### config.mk
export PLATFORM = ihp-sg13g2
export DESIGN_NAME = uart_tx_path_flat
export DESIGN_NICKNAME = d
export VERILOG_FILES = /design/src/rtl/uart_tx_path_if.sv /design/src/rtl/uart_tx_path.sv /design/src/flat_wrapper.sv
export SDC_FILE = /design/constraint.sdc
export NUM_CORES = 1
export LEC_CHECK = 0
export ABC_AREA = 1
export BUFFER_PORTS_ARGS = -buffer_cell sg13g2_buf_2
export CORE_ASPECT_RATIO = 0.7
export CORE_MARGIN = 24
export CORE_UTILIZATION = 59
export DETAILED_ROUTE_END_ITERATION = 16
export GPL_TIMING_DRIVEN = 0
export PLACE_DENSITY_LB_ADDON = 0.15
export SETUP_SLACK_MARGIN = 0.2
export SYNTH_ARGS = -nofsm -noshare
export SYNTH_HDL_FRONTEND = slang
export SYNTH_SLANG_ARGS = --single-unit
### constraint.sdc
create_clock -name uart_clk -period 1.39 [get_ports uart_clk]
set_input_delay 0 -clock uart_clk [delete_from_list [all_inputs] [get_ports uart_clk]]
set_output_delay 0 -clock uart_clk [all_outputs]
set_load 0.005 [all_outputs]
### src/rtl/uart_tx_path_if.sv
// Write-side bus of the UART transmit path: byte enqueue, FIFO flush and
// FIFO status flags seen by the producer.
interface uart_tx_path_if #(
    parameter int DATA_WIDTH = 8,
    parameter int FIFO_DEPTH = 8
);
    localparam int LEVEL_W = $clog2(FIFO_DEPTH) + 1;

    logic [DATA_WIDTH-1:0] wr_data;
    logic                  wr_en;
    logic                  fifo_reset;
    logic                  tx_empty;
    logic                  tx_full;
    logic [LEVEL_W-1:0]    tx_level;
    logic                  overflow_error;

    modport master (
        output wr_data, wr_en, fifo_reset,
        input  tx_empty, tx_full, tx_level, overflow_error
    );

    modport slave (
        input  wr_data, wr_en, fifo_reset,
        output tx_empty, tx_full, tx_level, overflow_error
    );
endinterface

### src/rtl/uart_tx_path.sv
// UART transmit path: TX FIFO feeding an 8N1-style serializer paced by an
// external oversample tick; the serial line comes straight from a flop.
module uart_tx_path #(
    parameter int FIFO_DEPTH      = 8,
    parameter int DATA_WIDTH      = 8,
    parameter int OVERSAMPLE_RATE = 16
) (
    input  logic          uart_clk,
    input  logic          rst_n,
    input  logic          sample_tick,
    uart_tx_path_if.slave wr_bus,
    output logic          tx_serial,
    output logic          tx_active,
    output logic          tx_done
);
    localparam int PTR_W  = (FIFO_DEPTH > 1) ? $clog2(FIFO_DEPTH) : 1;
    localparam int LVL_W  = $clog2(FIFO_DEPTH) + 1;
    localparam int TICK_W = (OVERSAMPLE_RATE > 1) ? $clog2(OVERSAMPLE_RATE) : 1;
    localparam int BIT_W  = (DATA_WIDTH > 1) ? $clog2(DATA_WIDTH) : 1;

    typedef enum logic [1:0] {IDLE, START, DATA, STOP} state_t;

    state_t                state, state_nxt;
    logic [DATA_WIDTH-1:0] mem [FIFO_DEPTH];
    logic [PTR_W-1:0]      rd_ptr, wr_ptr;
    logic [LVL_W-1:0]      level;
    logic                  overflow;
    logic [TICK_W-1:0]     tick_cnt, tick_nxt;
    logic [BIT_W-1:0]      bit_cnt, bit_nxt;
    logic [DATA_WIDTH-1:0] shift, shift_nxt;
    logic                  serial_nxt;
    logic                  full, empty, push, pop, bit_end;

    assign full    = (level == LVL_W'(FIFO_DEPTH));
    assign empty   = (level == '0);
    // Flush wins over a concurrent write; full is judged on pre-edge occupancy.
    assign push    = wr_bus.wr_en && !full && !wr_bus.fifo_reset;
    assign bit_end = sample_tick && (tick_cnt == TICK_W'(OVERSAMPLE_RATE - 1));

    assign wr_bus.tx_empty       = empty;
    assign wr_bus.tx_full        = full;
    assign wr_bus.tx_level       = level;
    assign wr_bus.overflow_error = overflow;
    assign tx_active             = (state != IDLE);

    always_ff @(posedge uart_clk) begin
        if (push) begin
            mem[wr_ptr] <= wr_bus.wr_data;
        end
    end

    always_ff @(posedge uart_clk) begin
        if (!rst_n) begin
            rd_ptr   <= '0;
            wr_ptr   <= '0;
            level    <= '0;
            overflow <= 1'b0;
        end else if (wr_bus.fifo_reset) begin
            rd_ptr   <= '0;
            wr_ptr   <= '0;
            level    <= '0;
            overflow <= 1'b0;
        end else begin
            if (push) begin
                wr_ptr <= wr_ptr + PTR_W'(1);
            end
            if (pop) begin
                rd_ptr <= rd_ptr + PTR_W'(1);
            end
            case ({push, pop})
                2'b10:   level <= level + LVL_W'(1);
                2'b01:   level <= level - LVL_W'(1);
                default: level <= level;
            endcase
            if (wr_bus.wr_en && full) begin
                overflow <= 1'b1;
            end
        end
    end

    always_comb begin
        state_nxt  = state;
        tick_nxt   = tick_cnt;
        bit_nxt    = bit_cnt;
        shift_nxt  = shift;
        pop        = 1'b0;
        tx_done    = 1'b0;
        serial_nxt = 1'b1;

        if (state != IDLE && sample_tick) begin
            tick_nxt = bit_end ? '0 : tick_cnt + TICK_W'(1);
        end

        case (state)
            IDLE: begin
                if (!empty) begin
                    pop       = 1'b1;
                    shift_nxt = mem[rd_ptr];
                    tick_nxt  = '0;
                    bit_nxt   = '0;
                    state_nxt = START;
                end
            end
            START: begin
                if (bit_end) begin
                    bit_nxt   = '0;
                    state_nxt = DATA;
                end
            end
            DATA: begin
                if (bit_end) begin
                    if (bit_cnt == BIT_W'(DATA_WIDTH - 1)) begin
                        state_nxt = STOP;
                    end else begin
                        bit_nxt   = bit_cnt + BIT_W'(1);
                        shift_nxt = shift >> 1;
                    end
                end
            end
            STOP: begin
                if (bit_end) begin
                    tx_done   = 1'b1;
                    state_nxt = IDLE;
                end
            end
            default: state_nxt = IDLE;
        endcase

        // Line level is derived from the state being entered so the flop
        // presents it in the first cycle of that state.
        case (state_nxt)
            START:   serial_nxt = 1'b0;
            DATA:    serial_nxt = shift_nxt[0];
            default: serial_nxt = 1'b1;
        endcase
    end

    always_ff @(posedge uart_clk) begin
        if (!rst_n) begin
            state     <= IDLE;
            tick_cnt  <= '0;
            bit_cnt   <= '0;
            tx_serial <= 1'b1;
        end else begin
            state     <= state_nxt;
            tick_cnt  <= tick_nxt;
            bit_cnt   <= bit_nxt;
            tx_serial <= serial_nxt;
        end
    end

    always_ff @(posedge uart_clk) begin
        shift <= shift_nxt;
    end
endmodule

### src/flat_wrapper.sv
// flat-port wrapper written by rule: the top's interface ports become plain ports
module uart_tx_path_flat 
#(
    parameter int FIFO_DEPTH      = 8,
    parameter int DATA_WIDTH      = 8,
    parameter int OVERSAMPLE_RATE = 16
)
  (uart_clk, rst_n, sample_tick, tx_serial, tx_active, tx_done, wr_bus_wr_data, wr_bus_wr_en, wr_bus_fifo_reset, wr_bus_tx_empty, wr_bus_tx_full, wr_bus_tx_level, wr_bus_overflow_error);
  uart_tx_path_if #(.DATA_WIDTH(DATA_WIDTH), .FIFO_DEPTH(FIFO_DEPTH)) wr_bus_i ();
  input  logic uart_clk;
  input  logic rst_n;
  input  logic sample_tick;
  output logic tx_serial;
  output logic tx_active;
  output logic tx_done;
  input wire logic [$bits(wr_bus_i.wr_data)-1:0] wr_bus_wr_data;
  input wire logic [$bits(wr_bus_i.wr_en)-1:0] wr_bus_wr_en;
  input wire logic [$bits(wr_bus_i.fifo_reset)-1:0] wr_bus_fifo_reset;
  output wire logic [$bits(wr_bus_i.tx_empty)-1:0] wr_bus_tx_empty;
  output wire logic [$bits(wr_bus_i.tx_full)-1:0] wr_bus_tx_full;
  output wire logic [$bits(wr_bus_i.tx_level)-1:0] wr_bus_tx_level;
  output wire logic [$bits(wr_bus_i.overflow_error)-1:0] wr_bus_overflow_error;
  assign wr_bus_i.wr_data = wr_bus_wr_data;
  assign wr_bus_i.wr_en = wr_bus_wr_en;
  assign wr_bus_i.fifo_reset = wr_bus_fifo_reset;
  assign wr_bus_tx_empty = wr_bus_i.tx_empty;
  assign wr_bus_tx_full = wr_bus_i.tx_full;
  assign wr_bus_tx_level = wr_bus_i.tx_level;
  assign wr_bus_overflow_error = wr_bus_i.overflow_error;
  uart_tx_path #(.FIFO_DEPTH(FIFO_DEPTH), .DATA_WIDTH(DATA_WIDTH), .OVERSAMPLE_RATE(OVERSAMPLE_RATE)) u_core (.uart_clk(uart_clk), .rst_n(rst_n), .sample_tick(sample_tick), .wr_bus(wr_bus_i), .tx_serial(tx_serial), .tx_active(tx_active), .tx_done(tx_done));
endmodule
### Yosys cells after proc, flatten, opt, wreduce, memory -nomap -nowiden

Memory sizes are Yosys's and may differ from the RTL's. A register that Yosys moved wholly into a read port is not among the register bits.
Cells that the tools add are included.

| operators by class | value |
|---|---|
| $add $sub $neg | 6 |
| multipliers | 0 |
| div/mod/pow operators | 0 |
| order comparisons | 0 |
| eq/ne operators | 14 |
| shift operators | 0 |
| mux-type cells | 29 |
| bitwise gates (word level) | 1 |
| reduce and logical (&&, ||, !) cells | 16 |

Operators with widths:

| kind | count |
|---|---|
| 2-to-1 mux 8 bit | 3 |
| 2-to-1 mux 3 bit | 6 |
| 2-to-1 mux 4 bit | 4 |
| case mux 8 bit (2 select lines) | 1 |
| 2-to-1 mux 2 bit | 5 |
| adder 3 x 1 -> 3 bit, second input constant | 3 |
| case mux 3 bit (3 select lines) | 1 |
| adder 4 x 1 -> 4 bit, second input constant | 2 |
| == test 2 bit, second input constant | 4 |
| == test 4 bit, second input constant | 2 |
| case mux 2 bit (4 select lines) | 1 |
| case mux 4 bit (2 select lines) | 1 |
| == test 2 x 1 -> 1 bit, second input constant | 3 |
| 2-to-1 mux 1 bit | 6 |
| nonzero test 2 bit | 3 |
| logical AND 1 bit | 5 |
| AND reduction 5 bit | 1 |
| zero test 4 bit | 1 |
| != test 2 x 1 -> 1 bit, second input constant | 2 |
| != test 2 bit, second input constant | 2 |
| AND reduction 4 bit | 1 |
| subtractor 4 x 1 -> 4 bit, second input constant | 1 |
| == test 3 bit, second input constant | 1 |
| nonzero test 3 bit | 1 |
| 5 further kinds | 6 |

| storage, ports and cells | value |
|---|---|
| flip-flop bits (word level) | 29 |
| latch bits | 0 |
| RAM bits | 64 |
| memory bits (read-only) | 0 |
| input bits | 13 |
| output and inout bits | 10 |
| memories kept | 1 |

Memory list:

| name | depth | width | read ports | clocked after memory_dff | write ports | line | RTL |
|---|---|---|---|---|---|---|---|
| u_core.mem | 8 | 8 | 1 | 1 | 1 | uart_tx_path.sv:24 | `logic [DATA_WIDTH-1:0] mem [FIFO_DEPTH];` |

### Logic depth before layout (Yosys ltp)

Gate-level depths: netlist (run 1).

| logic depth | value |
|---|---|
| depth in word-level cells | 6 |
| mapped depth | 13 |

### Worst setup path after synthesis (run 1)

No wires, ideal clock.

| timing path | value |
|---|---|
| kind | register to register |
| start | register u_core.level[0] (netlist: u_core.wr_bus.tx_level[0]) |
| end | memory u_core.mem[7][0] |
| library setup time | 0.127 ns |
| arrival | 0.983 ns |
| data required time | 1.263 ns |
| path slack | 0.280 ns |
| stages on the path, launching flop included | 10 |
| path buffers | 1 |
| cells stage by stage | dfrbpq_1 nor2_2 nand3_1 nand2_2 nor2_2 inv_2 nor2_2 nand2_2 buf_8 o21ai_1 |

| between the ends | value |
|---|---|
| word-level cells in the longest chain between the ends | 6 |

RTL lines:

| item | line | RTL |
|---|---|---|
| start, declared | uart_tx_path.sv:26 | `logic [LVL_W-1:0] level;` |
| start signal, assigned | uart_tx_path.sv:71 | `2'b10: level <= level + LVL_W'(1);` |
| start signal, assigned | uart_tx_path.sv:72 | `2'b01: level <= level - LVL_W'(1);` |
| start signal, assigned | uart_tx_path.sv:73 | `default: level <= level;` |
| == test 4 bit | uart_tx_path.sv:34 | `assign full = (level == LVL_W'(FIFO_DEPTH));` |
| zero test 1 bit | uart_tx_path.sv:37 | `assign push = wr_bus.wr_en && !full && !wr_bus.fifo_reset;` |
| logical AND 1 bit (2 in series) | uart_tx_path.sv:37 |  |
| 2-to-1 mux 1 bit | uart_tx_path.sv:47 | `if (push) begin` |
| 2-to-1 mux 1 bit (implied by the code) | uart_tx_path.sv:48 | `mem[wr_ptr] <= wr_bus.wr_data;` |
| end, declared | uart_tx_path.sv:24 |  |

Every way passes these cells.

### Final worst setup path (run 1)

| timing path | value |
|---|---|
| start | register u_core.tick_cnt[3] |
| end | register u_core.tx_serial |

| between the ends | value |
|---|---|
| elaborated cells between the ends (all ways) | 11 |
| classes of those cells | eq/ne (3); mux (7); reduce/logical (1) |

RTL lines:

| item | line | RTL |
|---|---|---|
| start, declared | uart_tx_path.sv:28 | `logic [TICK_W-1:0] tick_cnt, tick_nxt;` |
| start signal, assigned | uart_tx_path.sv:146 | `tick_cnt <= tick_nxt;` |
| == test 4 bit | uart_tx_path.sv:38 | `assign bit_end = sample_tick && (tick_cnt == TICK_W'(OVERSAMPLE_RATE - 1));` |
| logical AND 1 bit | uart_tx_path.sv:38 |  |
| 2-to-1 mux 8 bit | uart_tx_path.sv:111 | `if (bit_end) begin` |
| case mux 8 bit (2 select lines) | uart_tx_path.sv:94 | `case (state)` |
| via u_core.shift_nxt[0] | uart_tx_path.sv:30 | `logic [DATA_WIDTH-1:0] shift, shift_nxt;` |
| case mux 1 bit (2 select lines) | uart_tx_path.sv:131 | `case (state_nxt)` |
| end signal, assigned | uart_tx_path.sv:148 | `tx_serial <= serial_nxt;` |
| end, declared | uart_tx_path.sv:12 | `output logic tx_serial,` |

The timed path passes the listed nets, and every way through them passes these cells. The select of a mux whose other input is x is not followed.
A chain may end at the register's enable or synchronous reset.

==> reports/results.txt, run 1 <==
outcome -> finished with violations
violated checks -> max-fanout violations
Worst path top cell family by delay -> simple AND/OR/NAND/NOR gates
Routed wire per std cell -> 28.94 µm
CP arrival -> 1480 ps
Final nets -> 784
Buf/Inv on CP -> 3
Setup WS post-layout -> 89.99 ps
first-pass GRT wire length -> 28.06 mm
Iter 0 DRT Violations -> 490
clock period minus worst slack -> 1300 ps
Worst-Margin Slew -> 252.8 ps
Synthesis Warnings -> 1
standard-cell rows -> 25
mapped cell area -> 8384 µm²
worst flop-to-flop path endpoint -> u_core.tx_serial$_SDFF_PN1_
Worst path slowest cell -> dfrbpq_1
sequential area share after synthesis -> 56.09%
Final Instance Area -> 11820 µm²
Cell Chain, Critical Path -> nand3_1 -> nor2_2 -> buf_2 -> nand2_2 -> nor2b_2 -> buf_8 -> buf_16 -> nor2_2 -> nand2_1 -> nand3_1 -> nor2_1 -> a21oi_1
Hold Crit Start -> wr_bus_wr_data[7]
RSZ-0062 raised after global routing -> true
Data required, critical path -> 1570 ps
num ports -> 23
Hold Path Cell Cnt -> 4
Fill cells -> 372
GRT Resource Usage Total -> 8.697%
vias in the first global route -> 4313
Worst R2R Path Depth -> 12
CTS buffer count -> 17
DP Wirelength -> 12.23 mm
DP Area -> 9419 µm²
critical path class -> flop to flop
max-fanout violation count -> 1
max frequency -> 769.2 MHz
drt pass-1 iters -> 5
crit path launch type -> flop
chip width -> 190.5 µm
number of routed nets with antenna violations -> 0
largest cells by area after synthesis -> dfrbpq_1, o21ai_1, nand2_1, a21oi_1, nand3_1
antenna violations before repair -> 0
Crit Path Max Fanout -> 6
final setup vio count -> 0
area grow syn2layout -> 41.01%
Metal3 Track Usage GR -> 14.52%
Post-Route WL -> 22.26 mm
busiest layer in global routing -> Metal2
Die Y -> 147.7 µm
share of post-route cells with drive strength above 1 -> 21.20%
Metal2 usage -> 20.90%
worst hold path class -> input pin to flop
Pleak -> 219.4 nW
Final Cycle Share -> 93.53%
Metal4 GRT Util -> 0.07991%
fin. max-slew vios -> 0
reg2reg start -> u_core.tick_cnt[3]$_SDFF_PN0_
Root Driver -> buf_8
ant diodes -> 0
Clk Latency, worst-skew pair -> 300 ps
Tap Count -> 0
WHS Endpoint -> u_core.mem[2][7]$_DFFE_PP_
starting density of the core -> 62.45%
routability-driven placement congestion ratio -> 0.4726
FF-to-FF setup slack -> 90 ps
Via Count -> 4851
Cells after Synth -> 536
Avg Cell Area, Syn -> 15.64 µm²
total grt overflow -> 0
Final Skew -> 16.52 ps
via-per-instance ratio -> 6.308
H-tree depth -> 4
DRC violations left -> 0
Max Root-Sink Buffers -> 2
Max VDD drop -> 16.56 mV
Synth area leader -> dfrbpq_1
core box area -> 13430 µm²
Reg clk slew, reported paths -> 30 ps
pre-CTS WS -> -154.7 ps
largest net degree at the start of global routing -> 17
final hold viol count -> 0
top-count cell post-synth -> o21ai_1
Power Dens Cells -> 791.5 nW/µm²
Crit path largest cell delay -> 200 ps
die area -> 28140 µm²
unique cell type count in the Yosys netlist -> 27
Num Clock Sinks -> 96
ys flop type -> dfrbpq_1
port bufs -> 22
worst rel slew slack -> 89.92%
Max Cap Viol -> 0
CTS tree -> built
Yosys top cell area share -> 56.09%
post-synthesis register bit count -> 96
Worst setup EP type -> flop
top post-synthesis cells by count -> o21ai_1, dfrbpq_1, nand2_1
==> flip-flops by register name, indices dropped and copies added, names as in the netlist, named ones only <==
signal	cells
u_core.state	2
u_core.wr_ptr	3
u_core.bit_cnt	3
u_core.mem	64
u_core.tx_serial	1
u_core.shift	8
u_core.tick_cnt	4
u_core.rd_ptr	3
u_core.wr_bus.overflow_error	1
u_core.wr_bus.tx_level	4
==> worst max-delay path by stage <==
stage                     depth (start not counted)  slack, ps                     endpoint                              startpoint
after floorplan                                   9        280   u_core.mem[7][0]$_DFFE_PP_  u_core.wr_bus.tx_level[0]$_SDFFE_PP0P_
after global placement                            7         70   u_core.mem[2][7]$_DFFE_PP_  u_core.wr_bus.tx_level[0]$_SDFFE_PP0P_
after detailed placement                         10       -150   u_core.mem[5][5]$_DFFE_PP_  u_core.wr_bus.tx_level[0]$_SDFFE_PP0P_
after CTS                                        12        200  u_core.tx_serial$_SDFF_PN1_           u_core.tick_cnt[2]$_SDFF_PN0_
after global routing                             12        -30  u_core.tx_serial$_SDFF_PN1_           u_core.tick_cnt[3]$_SDFF_PN0_
final                                            12         90  u_core.tx_serial$_SDFF_PN1_           u_core.tick_cnt[3]$_SDFF_PN0_
==> final cells by class <==
cell class	instances	area, µm²	share of cell area, %
Sequential cell	96	4721	39.93
Multi-Input combinational cell	357	3233	27.35
Timing Repair Buffer	121	1606	13.58
Clock buffer	17	749.3	6.338
Tie cell	96	696.7	5.893
Buffer	25	475.4	4.021
Inverter	57	341.1	2.885
==> what timing repair did <==
action | 4_1_cts | 5_1_grt
gates resized for setup | 51 | 101
hold endpoints to repair | 26 | 0
setup endpoints to repair | 81 | 83
hold buffers | 12 | 0
pin swaps | 19 | 37
setup buffers | 32 | 35
==> through the flow <==
| step | hold WS, ps | power (W) | utilization, % | std cells | TNS, ps |
|---|---|---|---|---|---|
| after floorplan | 91.95 | 0.005554 | - | 631 | 0 |
| final | 245.2 | 0.009358 | 88.05 | 769 | 0 |
| after detailed placement | 178.3 | 0.006083 | 70.15 | 673 | -2416 |
| after global placement | 172.5 | 0.005957 | 69.07 | 653 | 0 |
| after CTS | 233.9 | 0.008840 | 80.57 | 734 | 0 |
| after global routing | 219.5 | 0.009678 | 88.05 | 769 | -27.03 |
==> logic make-up after synthesis <==
logic type,share of synthesized area [%]
compound gates,15.17
xor+xnor,0.8656
buf+inv,6.968
flops,56.09
other cells,0.08656
simple gates,20.82
==> worst reg2reg max path, stage by stage, from the launching register on <==
cell,delay (ps)
dfrbpq_1,200
nand3_1,100
nor2_2,110
buf_2,120
nand2_2,80
nor2b_2,80
buf_8,90
buf_16,70
nor2_2,40
nand2_1,40
nand3_1,100
nor2_1,100
a21oi_1,50
==> placed cells by master, fill, tap and decap left out, types with 4 or more instances in the layout <==
master,n
o21ai_1,99
tiehi,96
dfrbpq_1,86
nand2_1,81
buf_1,53
inv_1,50
buf_2,41
nand3_1,36
a21oi_1,33
nor2_1,30
buf_16,27
buf_8,24
nand2_2,21
dlygate4sd3_1,12
nor2_2,10
dfrbpq_2,10
nand2b_1,9
nor3_1,7
buf_4,6
a21oi_2,6
nor3_2,6
nor2b_1,5
nor2b_2,4
inv_2,4
xnor2_1,4
==> power breakdown <==
part | internal [W] | total [W] | switching, W
combinational | 0.000957 | 0.00231 | 0.00135
clock | 0.00172 | 0.00256 | 0.000834
sequential | 0.00430 | 0.00449 | 0.000191
==> per-layer routing <==
| metal | part of all wire (%) | routed length, µm |
|---|---|---|
| Metal5 | 0.14 | 31 |
| Metal3 | 42 | 9289 |
| Metal2 | 50 | 11070 |
| Metal4 | 8.4 | 1865 |
(Power assumes the default switching activity.)
==> run 2: changes to the inputs <==
--- a/config.mk
+++ b/config.mk
@@ -10,6 +10,7 @@
 export CORE_ASPECT_RATIO = 0.7
 export CORE_MARGIN = 24
 export CORE_UTILIZATION = 59
+export CTS_BUF_LIST = sg13g2_buf_16
 export DETAILED_ROUTE_END_ITERATION = 16
 export GPL_TIMING_DRIVEN = 0
 export PLACE_DENSITY_LB_ADDON = 0.15
==> reports/results.txt, run 2 (synthesized netlist as in run 1, its figures left out) <==
vias in the first global route -> 4255
Post-Route WL -> 23.52 mm
DP Wirelength -> 12.23 mm
max frequency -> 751.2 MHz
Reg clk slew, reported paths -> 30 ps
num ports -> 23
area grow syn2layout -> 39.71%
commonest cells after routing, fill and taps aside -> o21ai_1, tiehi, dfrbpq_1
Data required, critical path -> 1480 ps
critical path class -> flop to flop
placed cells -> 673
Final Instance Area -> 11710 µm²
chip width -> 190.5 µm
RSZ-0062 raised after global routing -> true
Routed wire per std cell -> 30.74 µm
CTS buffer count -> 17
Num Clock Sinks -> 96
Worst-Margin Slew -> 259.9 ps
Final nets -> 780
share of post-route cells with drive strength above 1 -> 21.44%
fin. max-slew vios -> 0
core box area -> 13430 µm²
Max Root-Sink Buffers -> 2
clock period minus worst slack -> 1331 ps
max-fanout violation count -> 1
final setup vio count -> 0
most common cell after layout, fill and taps aside -> o21ai_1
starting density of the core -> 62.45%
CTS tree -> built
DP Area -> 9419 µm²
standard-cell rows -> 25
crit path launch type -> flop
first-pass GRT wire length -> 27.27 mm
H-tree depth -> 4
die area -> 28140 µm²
Worst path slowest cell -> dfrbpq_2
Final Cycle Share -> 95.77%
Tap Count -> 0
Die Y -> 147.7 µm
CP most frequent cell -> nand2_2
outcome -> finished with violations
routability-driven placement congestion ratio -> 0.4726
via-per-instance ratio -> 6.467
Cell Chain, Critical Path -> nor2_2 -> nand3_1 -> nand2_2 -> buf_8 -> nand2_2 -> buf_1 -> xnor2_1 -> inv_1 -> nand2_2 -> nand2_2 -> a21oi_2
drt pass-1 iters -> 4
worst hold path class -> input pin to flop
final hold viol count -> 0
FF-to-FF setup slack -> 60 ps
Power Dens Cells -> 815.6 nW/µm²
Worst setup EP type -> flop
worst hold slack -> 84.81 ps
ant diodes -> 0
Finished Layout Cells -> 765
Via Count -> 4947
Clk Latency, worst-skew pair -> 210 ps
worst rel slew slack -> 89.64%
Top reg by flops -> u_core.mem
antenna violations before repair -> 0
total grt overflow -> 0
Setup WS post-layout -> 58.82 ps
GRT Resource Usage Total -> 8.481%
violated checks -> max-fanout violations
number of flip-flops in the largest register -> 64
pre-CTS WS -> -154.7 ps
Pleak -> 223.3 nW
Crit path largest cell delay -> 190 ps
number of routed nets with antenna violations -> 0
DRC violations left -> 0
CP arrival -> 1420 ps
Max Cap Viol -> 0
Final Skew -> 4.500 ps
biggest regs -> u_core.mem x64, u_core.shift x8
largest net degree at the start of global routing -> 17
Crit Path Max Fanout -> 5
Max VDD drop -> 13.47 mV
Root Driver -> buf_16
port bufs -> 22
Iter 0 DRT Violations -> 579
-- run 2: changes by cell type in the layout (fill, tap and decap cells not counted), moves of 3 or more --
| cell | before | now |
|---|---|---|
| nand2_2 | 21 | 24 |
| buf_8 | 24 | 21 |
| nand2_1 | 81 | 78 |
| nor3_2 | 6 | 3 |
| buf_4 | 6 | 10 |
| nor3_1 | 7 | 10 |
-- run 2: path summary, 6_finish.rpt --
check	end	cells after the start	start
setup reg to reg	u_core.wr_bus.tx_level[3]$_SDFFE_PP0P_	11	u_core.wr_bus.tx_level[2]$_SDFFE_PP0P_
setup / recovery	u_core.wr_bus.tx_level[3]$_SDFFE_PP0P_	11	u_core.wr_bus.tx_level[2]$_SDFFE_PP0P_
hold reg to reg	u_core.mem[3][7]$_DFFE_PP_	2	u_core.mem[3][7]$_DFFE_PP_
hold / removal	u_core.wr_bus.tx_level[0]$_SDFFE_PP0P_	4	wr_bus_fifo_reset
-- run 2: power breakdown --
| part | total, W | switching (W) | internal (W) |
|---|---|---|---|
| sequential | 0.00449 | 0.000190 | 0.00430 |
| combinational | 0.00245 | 0.00151 | 0.000944 |
| clock | 0.00261 | 0.000847 | 0.00176 |
-- run 2: area by class of cell --
| type | instances | area [µm²] |
|---|---|---|
| sequential | 96 | 4721 |
| multi-input combinational | 357 | 3237 |
| fill | 382 | 1713 |
| timing repair buffer | 117 | 1510 |
| clock buffer | 17 | 771.1 |
| tie | 96 | 696.7 |
| buffer | 25 | 442.7 |
| inverter | 57 | 335.7 |
-- run 2: critical path, delay by kind of cell (launching register included) --
family / cells / cell delay, ps
simple gates: 6 / 560
buf+inv: 3 / 280
flops: 1 / 190
xor+xnor: 1 / 120
compound gates: 1 / 60
-- run 2: per-stage QoR --
stage / power [W] / TNS [ps] / util, %
2_1_floorplan: 0.005554 / 0 / -
3_3_place_gp: 0.005957 / 0 / 69.07
3_5_place_dp: 0.006083 / -2416 / 70.15
4_1_cts: 0.008867 / 0 / 80.11
5_1_grt: 0.009835 / -12.92 / 87.24
6_report: 0.009554 / 0 / 87.24
-- run 2: repair_timing --
item / 4_1_cts / 5_1_grt
hold buffers: 10 / 0
setup buffers: 26 / 39
pin swaps: 18 / 43
endpoints found under the hold margin: 16 / 0
gates resized for setup: 52 / 93
endpoints found under the setup margin: 81 / 81
-- run 2: routing by layer --
metal	wire, µm	share of wire (%)	track usage, %	up-vias
Metal1	-	-	-	2209
Metal3	9362	40	14.44	381
Metal2	11640	49	20.11	2345
Metal5	114	0.48	0	-
Metal4	2402	10	0	12
==> run 3: changes to the inputs <==
--- a/config.mk
+++ b/config.mk
@@ -11,6 +11,7 @@
 export CORE_MARGIN = 24
 export CORE_UTILIZATION = 59
 export CTS_BUF_LIST = sg13g2_buf_16
+export CTS_CLUSTER_DIAMETER = 80
 export DETAILED_ROUTE_END_ITERATION = 16
 export GPL_TIMING_DRIVEN = 0
 export PLACE_DENSITY_LB_ADDON = 0.15
==> constraint.sdc (replaced) <==
create_clock -name uart_clk -period 1.39 [get_ports uart_clk]
set_input_delay 0.139 -clock uart_clk [delete_from_list [all_inputs] [get_ports uart_clk]]
set_output_delay 0.139 -clock uart_clk [all_outputs]
set_load 0.005 [all_outputs]
==> reports/results.txt, run 3 (synthesized netlist as in run 1, its figures left out) <==
NetSw -> 0.002425 W
total grt overflow -> 0
clock period minus worst slack -> 1308 ps
commonest cells after routing, fill and taps aside -> o21ai_1, tiehi, dfrbpq_1
Max VDD drop -> 24.21 mV
Top reg by flops -> u_core.mem
Die Y -> 147.7 µm
H-tree depth -> 4
Via Count -> 4680
most common cell after layout, fill and taps aside -> o21ai_1
clock share of power -> 27.7%
first-pass GRT wire length -> 26.65 mm
critical path class -> flop to flop
Worst-Margin Slew -> 274.9 ps
Hold Path Cell Cnt -> 3
Routed wire per std cell -> 28.97 µm
biggest regs -> u_core.mem x64, u_core.shift x8
Crit path largest cell delay -> 190 ps
Power Dens Cells -> 818.5 nW/µm²
Clk Latency, worst-skew pair -> 230 ps
standard-cell rows -> 25
Levels on crit path -> 9
RSZ-0062 raised after global routing -> true
Iter 0 DRT Violations -> 398
DRC violations left -> 0
CP arrival -> 1360 ps
Setup WS post-layout -> 81.58 ps
number of routed nets with antenna violations -> 0
Post-Route WL -> 21.82 mm
Max Cap Viol -> 0
Root Driver -> buf_16
combinational power share -> 24.7%
number of flip-flops in the largest register -> 64
CTS buffer count -> 17
starting density of the core -> 62.45%
Data required, critical path -> 1440 ps
GRT Resource Usage Total -> 8.311%
Worst setup EP type -> flop
pre-CTS WS -> -154.7 ps
outcome -> finished with violations
num ports -> 23
vias in the first global route -> 4149
Cell Chain, Critical Path -> nor2_2 -> nand3_1 -> nand2_2 -> buf_1 -> inv_2 -> nand4_1 -> buf_2 -> buf_8 -> o21ai_1
die area -> 28140 µm²
crit path launch type -> flop
worst rel slew slack -> 89.04%
port bufs -> 22
Metal4 GRT Util -> 0%
Crit Path Max Fanout -> 5
Pint -> 0.006990 W
sw frac -> 25.75%
Worst path slowest cell -> dfrbpq_2
Reg clk slew, reported paths -> 30 ps
Final nets -> 768
Finished Layout Cells -> 753
Max Root-Sink Buffers -> 2
Metal3 Track Usage GR -> 14.24%
routability-driven placement congestion ratio -> 0.4726
max frequency -> 764.3 MHz
fin. max-slew vios -> 0
violated checks -> max-fanout violations
worst hold path class -> input pin to flop
area grow syn2layout -> 37.20%
final setup vio count -> 0
placed cells -> 673
antenna violations before repair -> 0
busiest layer in global routing -> Metal2
Pleak -> 233.3 nW
share of post-route cells with drive strength above 1 -> 21.12%
DP Wirelength -> 12.23 mm
Num Clock Sinks -> 96
Metal2 usage -> 19.58%
Tap Count -> 0
drt pass-1 iters -> 4
Seq pwr share -> 47.7%
Buf/Inv on CP -> 4
chip width -> 190.5 µm
core box area -> 13430 µm²
final hold viol count -> 0
largest net degree at the start of global routing -> 17
via-per-instance ratio -> 6.215
max-fanout violation count -> 1
Final Cycle Share -> 94.13%
ant diodes -> 0
CTS tree -> built
total power -> 0.009415 W
Hold-fix buffers, CTS -> 0
Worst path top cell family by delay -> simple AND/OR/NAND/NOR gates
Final Skew -> 19.84 ps
Worst R2R Path Depth -> 9
run 3: cell count changes in the layout (fill, tap and decap cells not counted), moves of 2 or more:
cell | before | now
nand2_1 | 78 | 80
nand2_2 | 24 | 22
buf_8 | 21 | 23
buf_2 | 40 | 38
a21oi_2 | 8 | 6
dlygate4sd3_1 | 10 | 0
a21oi_1 | 31 | 33
run 3: timing repair:
| item | CTS | global route |
|---|---|---|
| setup endpoints to repair | 81 | 81 |
| gates resized for setup | 52 | 89 |
| setup buffers | 25 | 38 |
| pin swaps | 18 | 34 |
| gates cloned | 0 | 0 |
run 3: path summary, 6_finish.rpt:
| path | start | end | slack [ps] |
|---|---|---|---|
| worst max-delay path | u_core.wr_bus.tx_level[2]$_SDFFE_PP0P_ | u_core.mem[6][0]$_DFFE_PP_ | 80 |
| worst min-delay path | wr_bus_wr_data[7] | u_core.mem[2][7]$_DFFE_PP_ | 90 |
| worst max register to register | u_core.wr_bus.tx_level[2]$_SDFFE_PP0P_ | u_core.mem[6][0]$_DFFE_PP_ | 80 |
| worst min register to register | u_core.mem[0][4]$_DFFE_PP_ | u_core.mem[0][4]$_DFFE_PP_ | 290 |
run 3: per-layer routing:
| layer | routed length [µm] | up-vias |
|---|---|---|
| Metal1 | - | 2176 |
| Metal5 | 24 | - |
| Metal3 | 8915 | 319 |
| Metal2 | 10990 | 2181 |
| Metal4 | 1885 | 4 |
run 3: stage by stage:
stage | util [%] | setup TNS [ps] | instance area (µm²) | hold slack, ps
CTS | 78.84 | 0 | 10590 | 74.63
detailed placement | 70.15 | -2416 | 9419 | 279.2
global route | 85.68 | 0 | 11500 | 63.04
floorplan | - | 0 | 9074 | 231.0
global placement | 69.07 | 0 | 9273 | 275.6
finish | 85.68 | 0 | 11500 | 85.02
run 3: worst reg2reg max path, stage by stage, from the launching register on:
cell and delay, ps:
dfrbpq_2 190, nor2_2 50, nand3_1 60, nand2_2 120, buf_1 110, inv_2 40
nand4_1 170, buf_2 160, buf_8 90, o21ai_1 150
run 3: power groups by stage:
stage	Combinational, W	Sequential [W]	Clock (W)
floorplan	0.00112	0.00444	0
global placement	0.00149	0.00447	0
detailed placement	0.00160	0.00448	0
CTS	0.00181	0.00446	0.00258
global route	0.00249	0.00451	0.00273
finish	0.00232	0.00449	0.00261
run 3: area by class of cell:
class,count,area [µm²]
sequential,96,4721
multi-input combinational,357,3219
clock buffer,17,771.1
inverter,57,337.5
timing repair buffer,105,1315
buffer,25,442.7
fill,394,1923
tie,96,696.7
